==> src/rtl/hazard_ctrl.sv <==
// Hazard controller for the five-stage LEGv8 pipeline: operand forwarding,
// load-use stall/bubble and a saturating stall-cycle counter.
module hazard_ctrl #(
  parameter int REG_W    = 5,
  parameter int ZERO_REG = 31,
  parameter int CNT_W    = 16
) (
  input  logic             clk,
  input  logic             reset,
  input  logic             id_valid,
  input  logic [REG_W-1:0] id_Rn,
  input  logic [REG_W-1:0] id_Rm,
  input  logic             id_use_a,
  input  logic             id_use_b,
  input  logic [REG_W-1:0] id_Rd,
  input  logic             id_RegWren,
  input  logic             id_Mem2Reg,
  output logic [1:0]       forward_Da,
  output logic [1:0]       forward_Db,
  output logic             stall,
  output logic             bubble,
  output logic [CNT_W-1:0] stall_cnt
);

  localparam logic [REG_W-1:0] XZR = REG_W'(ZERO_REG);

  logic             ex_valid_q, ex_valid_d;
  logic [REG_W-1:0] ex_rd_q, ex_rd_d;
  logic             ex_wren_q, ex_wren_d;
  logic             ex_load_q, ex_load_d;
  // MEM forwards loads and ALU results alike, so its load flag is not kept.
  logic             mem_valid_q;
  logic [REG_W-1:0] mem_rd_q;
  logic             mem_wren_q;
  logic [CNT_W-1:0] cnt_q, cnt_d;

  logic ex_hit_a, ex_hit_b, mem_hit_a, mem_hit_b, load_use;

  assign ex_hit_a  = ex_valid_q  & ex_wren_q  & (ex_rd_q  == id_Rn) & (id_Rn != XZR);
  assign ex_hit_b  = ex_valid_q  & ex_wren_q  & (ex_rd_q  == id_Rm) & (id_Rm != XZR);
  assign mem_hit_a = mem_valid_q & mem_wren_q & (mem_rd_q == id_Rn) & (id_Rn != XZR);
  assign mem_hit_b = mem_valid_q & mem_wren_q & (mem_rd_q == id_Rm) & (id_Rm != XZR);

  assign load_use = id_valid & ex_load_q &
                    ((id_use_a & ex_hit_a) | (id_use_b & ex_hit_b));

  always_comb begin
    forward_Da = 2'b00;
    forward_Db = 2'b00;
    // The younger EX producer wins over MEM; a load in EX cannot forward yet.
    if (id_use_a && ex_hit_a && !ex_load_q) forward_Da = 2'b01;
    else if (id_use_a && mem_hit_a)         forward_Da = 2'b10;
    if (id_use_b && ex_hit_b && !ex_load_q) forward_Db = 2'b01;
    else if (id_use_b && mem_hit_b)         forward_Db = 2'b10;
  end

  always_comb begin
    ex_valid_d = id_valid;
    ex_rd_d    = id_Rd;
    ex_wren_d  = id_RegWren;
    ex_load_d  = id_Mem2Reg;
    if (load_use) begin
      ex_valid_d = 1'b0;
      ex_rd_d    = '0;
      ex_wren_d  = 1'b0;
      ex_load_d  = 1'b0;
    end
  end

  always_comb begin
    cnt_d = cnt_q;
    if (load_use && (cnt_q != {CNT_W{1'b1}})) cnt_d = cnt_q + CNT_W'(1);
  end

  always_ff @(posedge clk) begin
    if (reset) begin
      ex_valid_q  <= 1'b0;
      ex_rd_q     <= '0;
      ex_wren_q   <= 1'b0;
      ex_load_q   <= 1'b0;
      mem_valid_q <= 1'b0;
      mem_rd_q    <= '0;
      mem_wren_q  <= 1'b0;
      cnt_q       <= '0;
    end else begin
      mem_valid_q <= ex_valid_q;
      mem_rd_q    <= ex_rd_q;
      mem_wren_q  <= ex_wren_q;
      ex_valid_q  <= ex_valid_d;
      ex_rd_q     <= ex_rd_d;
      ex_wren_q   <= ex_wren_d;
      ex_load_q   <= ex_load_d;
      cnt_q       <= cnt_d;
    end
  end

  assign stall     = load_use;
  assign bubble    = load_use;
  assign stall_cnt = cnt_q;

endmodule

==> config.mk <==
export PLATFORM = asap7
export DESIGN_NAME = hazard_ctrl
export DESIGN_NICKNAME = d
export VERILOG_FILES = /design/src/rtl/hazard_ctrl.sv
export SDC_FILE = /design/constraint.sdc
export NUM_CORES = 1
export LEC_CHECK = 0
export BUFFER_PORTS_ARGS = -buffer_cell BUFx2_ASAP7_75t_R
export CAP_MARGIN = 5
export CORE_MARGIN = 0.5
export CORE_UTILIZATION = 50
export CORNER = BC
export CTS_CLUSTER_DIAMETER = 40
export DETAILED_ROUTE_END_ITERATION = 8
export PLACE_DENSITY = 0.87
export SLEW_MARGIN = 15
export SYNTH_ARGS = -nofsm -noshare
export SYNTH_HDL_FRONTEND = slang
export SYNTH_SLANG_ARGS = --single-unit
==> constraint.sdc <==
# times in ps, capacitances in fF
create_clock -name clk -period 615 [get_ports clk]
set_clock_uncertainty 20 [all_clocks]
set_input_delay 153.75 -clock clk [delete_from_list [all_inputs] [get_ports clk]]
set_output_delay 153.75 -clock clk [all_outputs]
set_load 2 [all_outputs]
==> impl_results.md, run 1 <==
- Clock-pin slew on the worst setup and hold paths: 23 ps
- RSZ-0062 raised after global routing: false
- Synth async-reset ratio: 0%
- Pins Over Slew Limit: 0
- Clock Tree Buf Depth: 2
- DRC viols: 0
- GR Overflow Total: 0
- Mean Syn Cell Area: 0.1349 sq um
- Most frequent cells after synthesis: 31 x DFFHQNx1, 26 x INVx1, 20 x XOR2x2
- Final cell count without fillers: 274
- Latest clock arrival within the worst-skew pair: 37 ps
- Hold Crit Start: ex_valid_q
- Crit-path cells: BUFx2, XOR2x2, AND4x1, AND5x1, NOR2x1, NOR2x1, BUFx2
- Hold Path End: mem_valid_q
- Leading post-synthesis cells by cell area: DFFHQNx1 37%, XOR2x2 13%, NOR2x1 6.1%
- GRT Total Usage: 7.903%
- M3 wire length: 174 microns
- Clk pwr share: 43.4%
- Final WS setup: 136.7 ps
- Area of the multi-input gates: 13.27 sq um
- Post-CTS setup buffers: 0
- DRT Wirelength: 369 microns
- Fill cell count: 251
- Status: finished clean
- Hold_buf cts: 0
- Htree depth: 2
- Crit-path slowest cell: AND5x1
- Die H: 7.969 microns
- Wire per inst: 1.347 microns
- Critical Path Fanout Max: 5
- Die footprint: 63.51 sq um
- Core area: 46.66 sq um
- Sequential power share: 46.8%
- Setup TNS Final: 0 ps
- Final hold vios: 0
- Setup slack, reg-to-reg: 317 ps
- PwrDens: 5756 nW/um^2
- Least-Margin Pin Slew: 92.27 ps
- Total of max-cap violations: 0
- CTS sink count: 31
- First-pass GRT wire length: 598 microns
- Inst Count DP: 266
- Buffers on Ports: 43
- Fin util: 62.47%
- Floorplan row count: 25
- Setup-failing EPs final: 0
- VDD IR max: 2.021 mV
- Worst path required time: 441 ps
- Fraction of layout cells with a size suffix above 1: 45.98%
- Iter 0 DRT Violations: 13
- WHS Path Cells: 1
- Total CTS buffers: 5
- Pint: 132.7 uW
- Critical path endpoint category: output pin
- Root Driver: BUFx2
- Remaining antenna violation count: 0
- Syn Nets: 202
- Fin crit period: 478.3 ps
- Worst EP arrival: 305 ps
- HPWL after DPL: 299.7 microns
- Seq/Total Area, Yosys: 37.21%
- CP top delay family: simple AND/OR/NAND/NOR gates
- Yosys reg bits: 31
- Launch point of the worst reg-to-reg path: stall_cnt[1]
- Synth Cell Area: 24.29 sq um
- I/O pin cnt: 44
- Setup WS pre-CTS: 137.8 ps
- Gate power share: 9.8%
- Post_cts resized: 0
- M2 WL: 147 microns
- Relative max-transition margin: 71.17%
- Ratio of final minimum period to clock period: 77.78%
- Most common cell in the netlist: DFFHQNx1
- Final nets: 245
- Largest net degree at the start of global routing: 26
- Ys flop type: DFFHQNx1
- CP startpoint kind: primary input
- Static Leak: 18.74 nW
- P&R area growth vs syn: 19.99%
- Reg2Reg Depth: 6
- Effective utilization at floorplan: 52.06%
- Sw Pwr: 35.06 uW
- Switch share: 20.90%
- CTS tree: built
- Yosys top cell area share: 37.21%
- Worst Hold Class: reg2reg
- Top Metal Used: M5
- Via count: 1607
- Maximum clock frequency: 2091 MHz
- Buf+Inv Stages, Crit Path: 2
- Min Hold Slack: 17.12 ps
- Vias per cell: 5.865
- Reg-to-reg endpoint: stall_cnt[4]
- N_diodes: 0
- M4 WL: 26 microns
- Vias in the first global route: 1538
- Drt first pass iters: 2
- Final Wtd Congestion: 0.5221
- Crit-path max cell delay: 36 ps
- Crit Path Category: in2out
- Die Wd: 7.969 microns
- Syn Inst Count: 180
- Synth area leader: DFFHQNx1
- Synth warnings: 1
- Sequential Area: 9.040 sq um
- Synth cell types: 27
state kept, by name, indices dropped and copies added (netlist names):
register	cells
ex_wren_q	1
ex_rd_q	5
stall_cnt	16
ex_load_q	1
mem_wren_q	1
mem_rd_q	5
ex_valid_q	1
mem_valid_q	1
power by group through the flow:
stage          registers (mW)  clock network [mW]  logic, mW
2_1_floorplan          0.0812                   0     0.0119
3_3_place_gp           0.0815                   0     0.0164
3_5_place_dp           0.0815                   0     0.0165
4_1_cts                0.0785              0.0735     0.0165
5_1_grt                0.0786              0.0760     0.0171
6_report               0.0785              0.0727     0.0165
layout make-up:
class,instances,area share (%)
clock buffers,8,3.802
inverters,26,3.902
multi-input cells,116,45.52
flip-flops and latches,31,31.02
well taps,50,5.003
repair buffers,43,10.76
layout by cell type, fill, tap and decap left out:
cell type / n
NAND3x1: 3
AND2x2: 11
AO21x1: 7
OR3x1: 4
OR5x1: 3
AND3x1: 6
OR4x1: 1
INVx1: 26
AO31x2: 4
BUFx2: 49
XOR2x2: 20
AND3x2: 5
AOI21x1: 4
OR3x4: 1
NAND2x1: 8
OA21x2: 4
NOR2x1: 17
AND4x2: 1
BUFx24: 1
AND5x1: 5
OA211x2: 4
OR2x2: 1
AND4x1: 5
NOR3x1: 1
DFFHQNx1: 31
OR4x2: 1
BUFx12: 1
metrics by stage:
stage                     instance area, sq um  power, mW
after floorplan                          24.29    0.09312
after global placement                   28.04    0.09785
after detailed placement                 28.04    0.09802
after CTS                                29.15     0.1685
after global routing                     29.15     0.1717
final                                    29.15     0.1678
worst max-delay path by stage:
stage | from | end | cells after the start
finish | id_Rn[0] | stall | 7
detailed placement | id_Rn[0] | stall | 7
global route | id_Rn[0] | bubble | 7
floorplan | id_Rn[4] | stall | 6
global placement | id_Rn[4] | bubble | 7
CTS | id_Rn[0] | stall | 7
logic make-up (layout without fill, tap and decap cells):
kind of cell	after synthesis	after routing	synth area share [%]
buf+inv	33	77	8.163
compound gates	23	23	11.88
flops	31	31	37.21
xor+xnor	20	20	13.21
simple gates	73	73	29.53
metal layers:
layer,up-vias,GRT usage [%]
M2,819,17.37
M6,0,0
M7,-,0
M5,0,3.543
M3,73,15.25
M1,683,-
M4,32,2.417
Power figures use the tool's default switching activity.
==> inputs of run 2 (changes only) <==
- clock period: 615 -> 460 ps (I/O delays scaled with it)
==> impl_results.md, run 2 (same netlist as run 1, synthesis figures left out) <==
- Total CTS buffers: 5
- Sequential power share: 46.8%
- Hold Crit Start: ex_valid_q
- Drt first pass iters: 2
- Root Driver: BUFx2
- Post_cts resized: 0
- Fin crit period: 399.2 ps
- Hold_buf cts: 0
- Pint: 177.4 uW
- Pins Over Slew Limit: 0
- Via count: 1620
- Final Wtd Congestion: 0.5280
- Crit Path Category: in2out
- Core area: 46.66 sq um
- Die footprint: 63.51 sq um
- Vias per cell: 5.912
- Fill cell count: 253
- Reg-to-reg endpoint: stall_cnt[4]
- GR Overflow Total: 0
- DRT Wirelength: 377 microns
- Reg2Reg Depth: 6
- Fin util: 62.47%
- Status: finished clean
- Most frequent cells in the layout: 49 x BUFx2, 31 x DFFHQNx1, 26 x INVx1
- Total of max-cap violations: 0
- GRT Total Usage: 8.038%
- Buffers on Ports: 43
- Clk pwr share: 43.4%
- Critical Path Fanout Max: 5
- Least-Margin Pin Slew: 94.68 ps
- N_diodes: 0
- Iter 0 DRT Violations: 18
- Sw Pwr: 46.94 uW
- Fraction of layout cells with a size suffix above 1: 45.98%
- Setup-failing EPs final: 0
- Die H: 7.969 microns
- CP startpoint kind: primary input
- VDD IR max: 2.625 mV
- RSZ-0062 raised after global routing: false
- Gate power share: 9.9%
- Static Leak: 18.74 nW
- DRC viols: 0
- Worst EP arrival: 264 ps
- Final hold vios: 0
- PwrDens: 7697 nW/um^2
- Commonest non-fill, non-tap cell in the layout: BUFx2
- Critical path endpoint category: output pin
- Ratio of final minimum period to clock period: 86.78%
- Worst path required time: 325 ps
- Setup slack, reg-to-reg: 159 ps
- Floorplan row count: 25
- P&R area growth vs syn: 19.99%
- Final WS setup: 60.83 ps
- Post-CTS setup buffers: 0
- Htree depth: 2
- Launch point of the worst reg-to-reg path: stall_cnt[1]
- HPWL after DPL: 303.4 microns
- Relative max-transition margin: 70.41%
- Maximum clock frequency: 2505 MHz
- I/O pin cnt: 44
- Largest register FFs: 16
- Hold Path End: mem_valid_q
- Largest net degree at the start of global routing: 26
- Clock-pin slew on the worst setup and hold paths: 23 ps
- First-pass GRT wire length: 614 microns
- Final nets: 245
- Effective utilization at floorplan: 52.06%
- WHS Path Cells: 1
- Remaining antenna violation count: 0
- CTS tree: built
- Clock Tree Buf Depth: 2
- CTS sink count: 31
- Worst Hold Class: reg2reg
- Switch share: 20.93%
- Setup WS pre-CTS: 60.47 ps
- Vias in the first global route: 1601
- Setup TNS Final: 0 ps
- Latest clock arrival within the worst-skew pair: 37 ps
- Die Wd: 7.969 microns
- Wire per inst: 1.376 microns
run 2: power groups by stage:
| stage | sequential, mW | clock, mW | combinational, mW |
|---|---|---|---|
| after floorplan | 0.109 | 0 | 0.0159 |
| after global placement | 0.109 | 0 | 0.0220 |
| after detailed placement | 0.109 | 0 | 0.0221 |
| after CTS | 0.105 | 0.0982 | 0.0221 |
| after global routing | 0.105 | 0.101 | 0.0228 |
| final | 0.105 | 0.0973 | 0.0221 |
run 2: through the flow:
stage | instance area, sq um | total power, mW | std cells | hold WS [ps]
2_1_floorplan | 24.29 | 0.1245 | 180 | 16.47
3_3_place_gp | 28.04 | 0.1309 | 266 | 16.78
3_5_place_dp | 28.04 | 0.1310 | 266 | 17.84
4_1_cts | 29.15 | 0.2252 | 274 | 15.92
5_1_grt | 29.15 | 0.2292 | 274 | 17.50
6_report | 29.15 | 0.2243 | 274 | 16.15
run 2: layout make-up:
class | count | area, sq um | share of cell area, %
Clock buffer | 8 | 1.108 | 3.802
Tap cell | 50 | 1.458 | 5.003
Inverter | 26 | 1.137 | 3.902
Sequential cell | 31 | 9.040 | 31.02
Multi-Input combinational cell | 116 | 13.27 | 45.52
Timing Repair Buffer | 43 | 3.135 | 10.76
run 2: how the worst max path moves through the flow:
stage | from | to | slack (ps) | cells past startpoint
2_1_floorplan | id_Rn[4] | stall | 78 | 6
3_3_place_gp | id_Rn[4] | bubble | 63 | 7
3_5_place_dp | id_Rn[4] | stall | 60 | 7
4_1_cts | id_Rn[4] | stall | 61 | 7
5_1_grt | id_Rn[4] | bubble | 57 | 7
6_report | id_Rn[4] | stall | 61 | 7
run 2: per-layer routing:
layer  vias up  global-route usage, %  wire [microns]
M6           0                      0               0
M7           -                      0               0
M2         815                  17.18             150
M5           0                  3.254              19
M4          34                  2.693              24
M3          88                  16.00             182
M1         683                      -               -
run 2: critical path, stage by stage:
cell and delay, ps:
BUFx2 14, XOR2x2 25, AND4x1 22, AND5x1 35
NOR2x1 22, NOR2x1 13, BUFx2 17
==> inputs of run 3 (changes only) <==
- GPL_TIMING_DRIVEN: not set -> 0
==> impl_results.md, run 3 (same netlist as run 1, synthesis figures left out) <==
- Total CTS buffers: 5
- Floorplan row count: 25
- GRT Total Usage: 8.403%
- Relative max-transition margin: 86.04%
- Static Leak: 19.29 nW
- CTS sink count: 31
- Fin crit period: 411.6 ps
- DRC viols: 0
- Vias in the first global route: 1697
- Worst EP arrival: 277 ps
- Final hold vios: 0
- Effective utilization at floorplan: 52.06%
- Commonest non-fill, non-tap cell in the layout: BUFx2
- Final Wtd Congestion: 0.5067
- Ratio of final minimum period to clock period: 89.49%
- Post-CTS setup buffers: 0
- Clock Tree Buf Depth: 2
- I/O pin cnt: 44
- Hold_buf cts: 0
- Crit-path slowest cell: AND5x1
- N_diodes: 0
- Fin util: 63.34%
- HPWL after DPL: 321.4 microns
- Total of max-cap violations: 0
- Via count: 1663
- Critical path endpoint category: output pin
- CP most frequent cell: BUFx2
- Worst path required time: 325 ps
- Die Wd: 7.969 microns
- Die H: 7.969 microns
- RSZ-0062 raised after global routing: false
- Root Driver: BUFx2
- First-pass GRT wire length: 640 microns
- DRT Wirelength: 391 microns
- Most frequent cells in the layout: 53 x BUFx2, 31 x DFFHQNx1, 26 x INVx1
- Drt first pass iters: 2
- Largest register FFs: 16
- Fill cell count: 254
- Setup-failing EPs final: 0
- Post_cts resized: 0
- PwrDens: 6405 nW/um^2
- Least-Margin Pin Slew: 44.69 ps
- P&R area growth vs syn: 21.67%
- Setup slack, reg-to-reg: 179 ps
- Crit-path max cell delay: 35 ps
- Crit Path Category: in2out
- Clock-pin slew on the worst setup and hold paths: 21 ps
- VDD IR max: 1.319 mV
- Die footprint: 63.51 sq um
- CP top delay family: simple AND/OR/NAND/NOR gates
- Buf+Inv Stages, Crit Path: 3
- Crit-path cells: BUFx2, XOR2x2, AND4x1, AND5x1, NOR2x1, NOR2x1, BUFx2, BUFx2
- Pins Over Slew Limit: 0
- CTS tree: built
- Final nets: 252
- Setup TNS Final: 0 ps
- Buffers on Ports: 43
- Remaining antenna violation count: 0
- Sequential Area: 9.040 sq um
- Critical Path Fanout Max: 5
- Vias per cell: 5.918
- Status: finished clean
- Maximum clock frequency: 2429 MHz
- Area of the multi-input gates: 13.27 sq um
- Wire per inst: 1.391 microns
- CP startpoint kind: primary input
- Htree depth: 2
- GR Overflow Total: 0
- Core area: 46.66 sq um
- Design area: 29.55 sq um
- Fraction of layout cells with a size suffix above 1: 47.62%
- Latest clock arrival within the worst-skew pair: 36 ps
- Largest net degree at the start of global routing: 11
- Iter 0 DRT Violations: 14
- Worst Hold Class: reg2reg
- Placed Area: 28.88 sq um
-- run 3: changes by cell type in the layout (fill, tap and decap cells not counted), sizes merged --
cell | before | now
BUF | 51 | 58
-- run 3: final cells by class --
cell class,count,share of cell area (%)
multi-input cells,116,44.89
flip-flops and latches,31,30.59
repair buffers,43,10.61
well taps,50,4.933
inverters,26,3.848
plain buffers,7,2.861
clock buffers,8,2.269
-- run 3: worst paths after layout --
check,cells past startpoint,from,endpoint
max reg2reg,8,stall_cnt[1],stall_cnt[8]
max,8,id_Rn[4],stall
min,1,ex_wren_q,mem_wren_q
min reg2reg,1,ex_wren_q,mem_wren_q
-- run 3: metrics by stage --
step	total power [mW]	instances	setup WS [ps]	hold slack [ps]
final	0.1893	281	48.37	16.79
after detailed placement	0.1315	273	48.93	17.51
after global placement	0.1312	273	50.29	16.80
after floorplan	0.1245	180	78.03	16.47
after CTS	0.1905	281	48.69	17.41
after global routing	0.1939	281	44.20	18.86
-- run 3: where the power goes --
| part | internal (mW) | leakage, nW | switching, mW | total [mW] |
|---|---|---|---|---|
| Sequential | 0.103 | 5.06 | 0.00241 | 0.105 |
| Combinational | 0.0144 | 13.8 | 0.00813 | 0.0226 |
| Clock | 0.0278 | 0.435 | 0.0340 | 0.0617 |
| Total | 0.145 | 19.3 | 0.0445 | 0.189 |
-- run 3: worst register-to-register path, stage by stage, from the launching register on --
cell      delay, ps
DFFHQNx1         47
OR5x1            40
OR5x1            45
OR3x1            24
OA211x2          28
BUFx6f           17
BUFx6f           18
NAND2x1          14
AND3x2           22
-- run 3: routing by layer --
| metal | vias to the layer above | wire length (microns) | track usage, % |
|---|---|---|---|
| M7 | - | 0 | 0 |
| M6 | 0 | 0 | 0 |
| M5 | 0 | 23 | 3.760 |
| M4 | 33 | 25 | 2.555 |
| M3 | 74 | 183 | 17.01 |
| M2 | 859 | 159 | 17.53 |
| M1 | 697 | - | - |
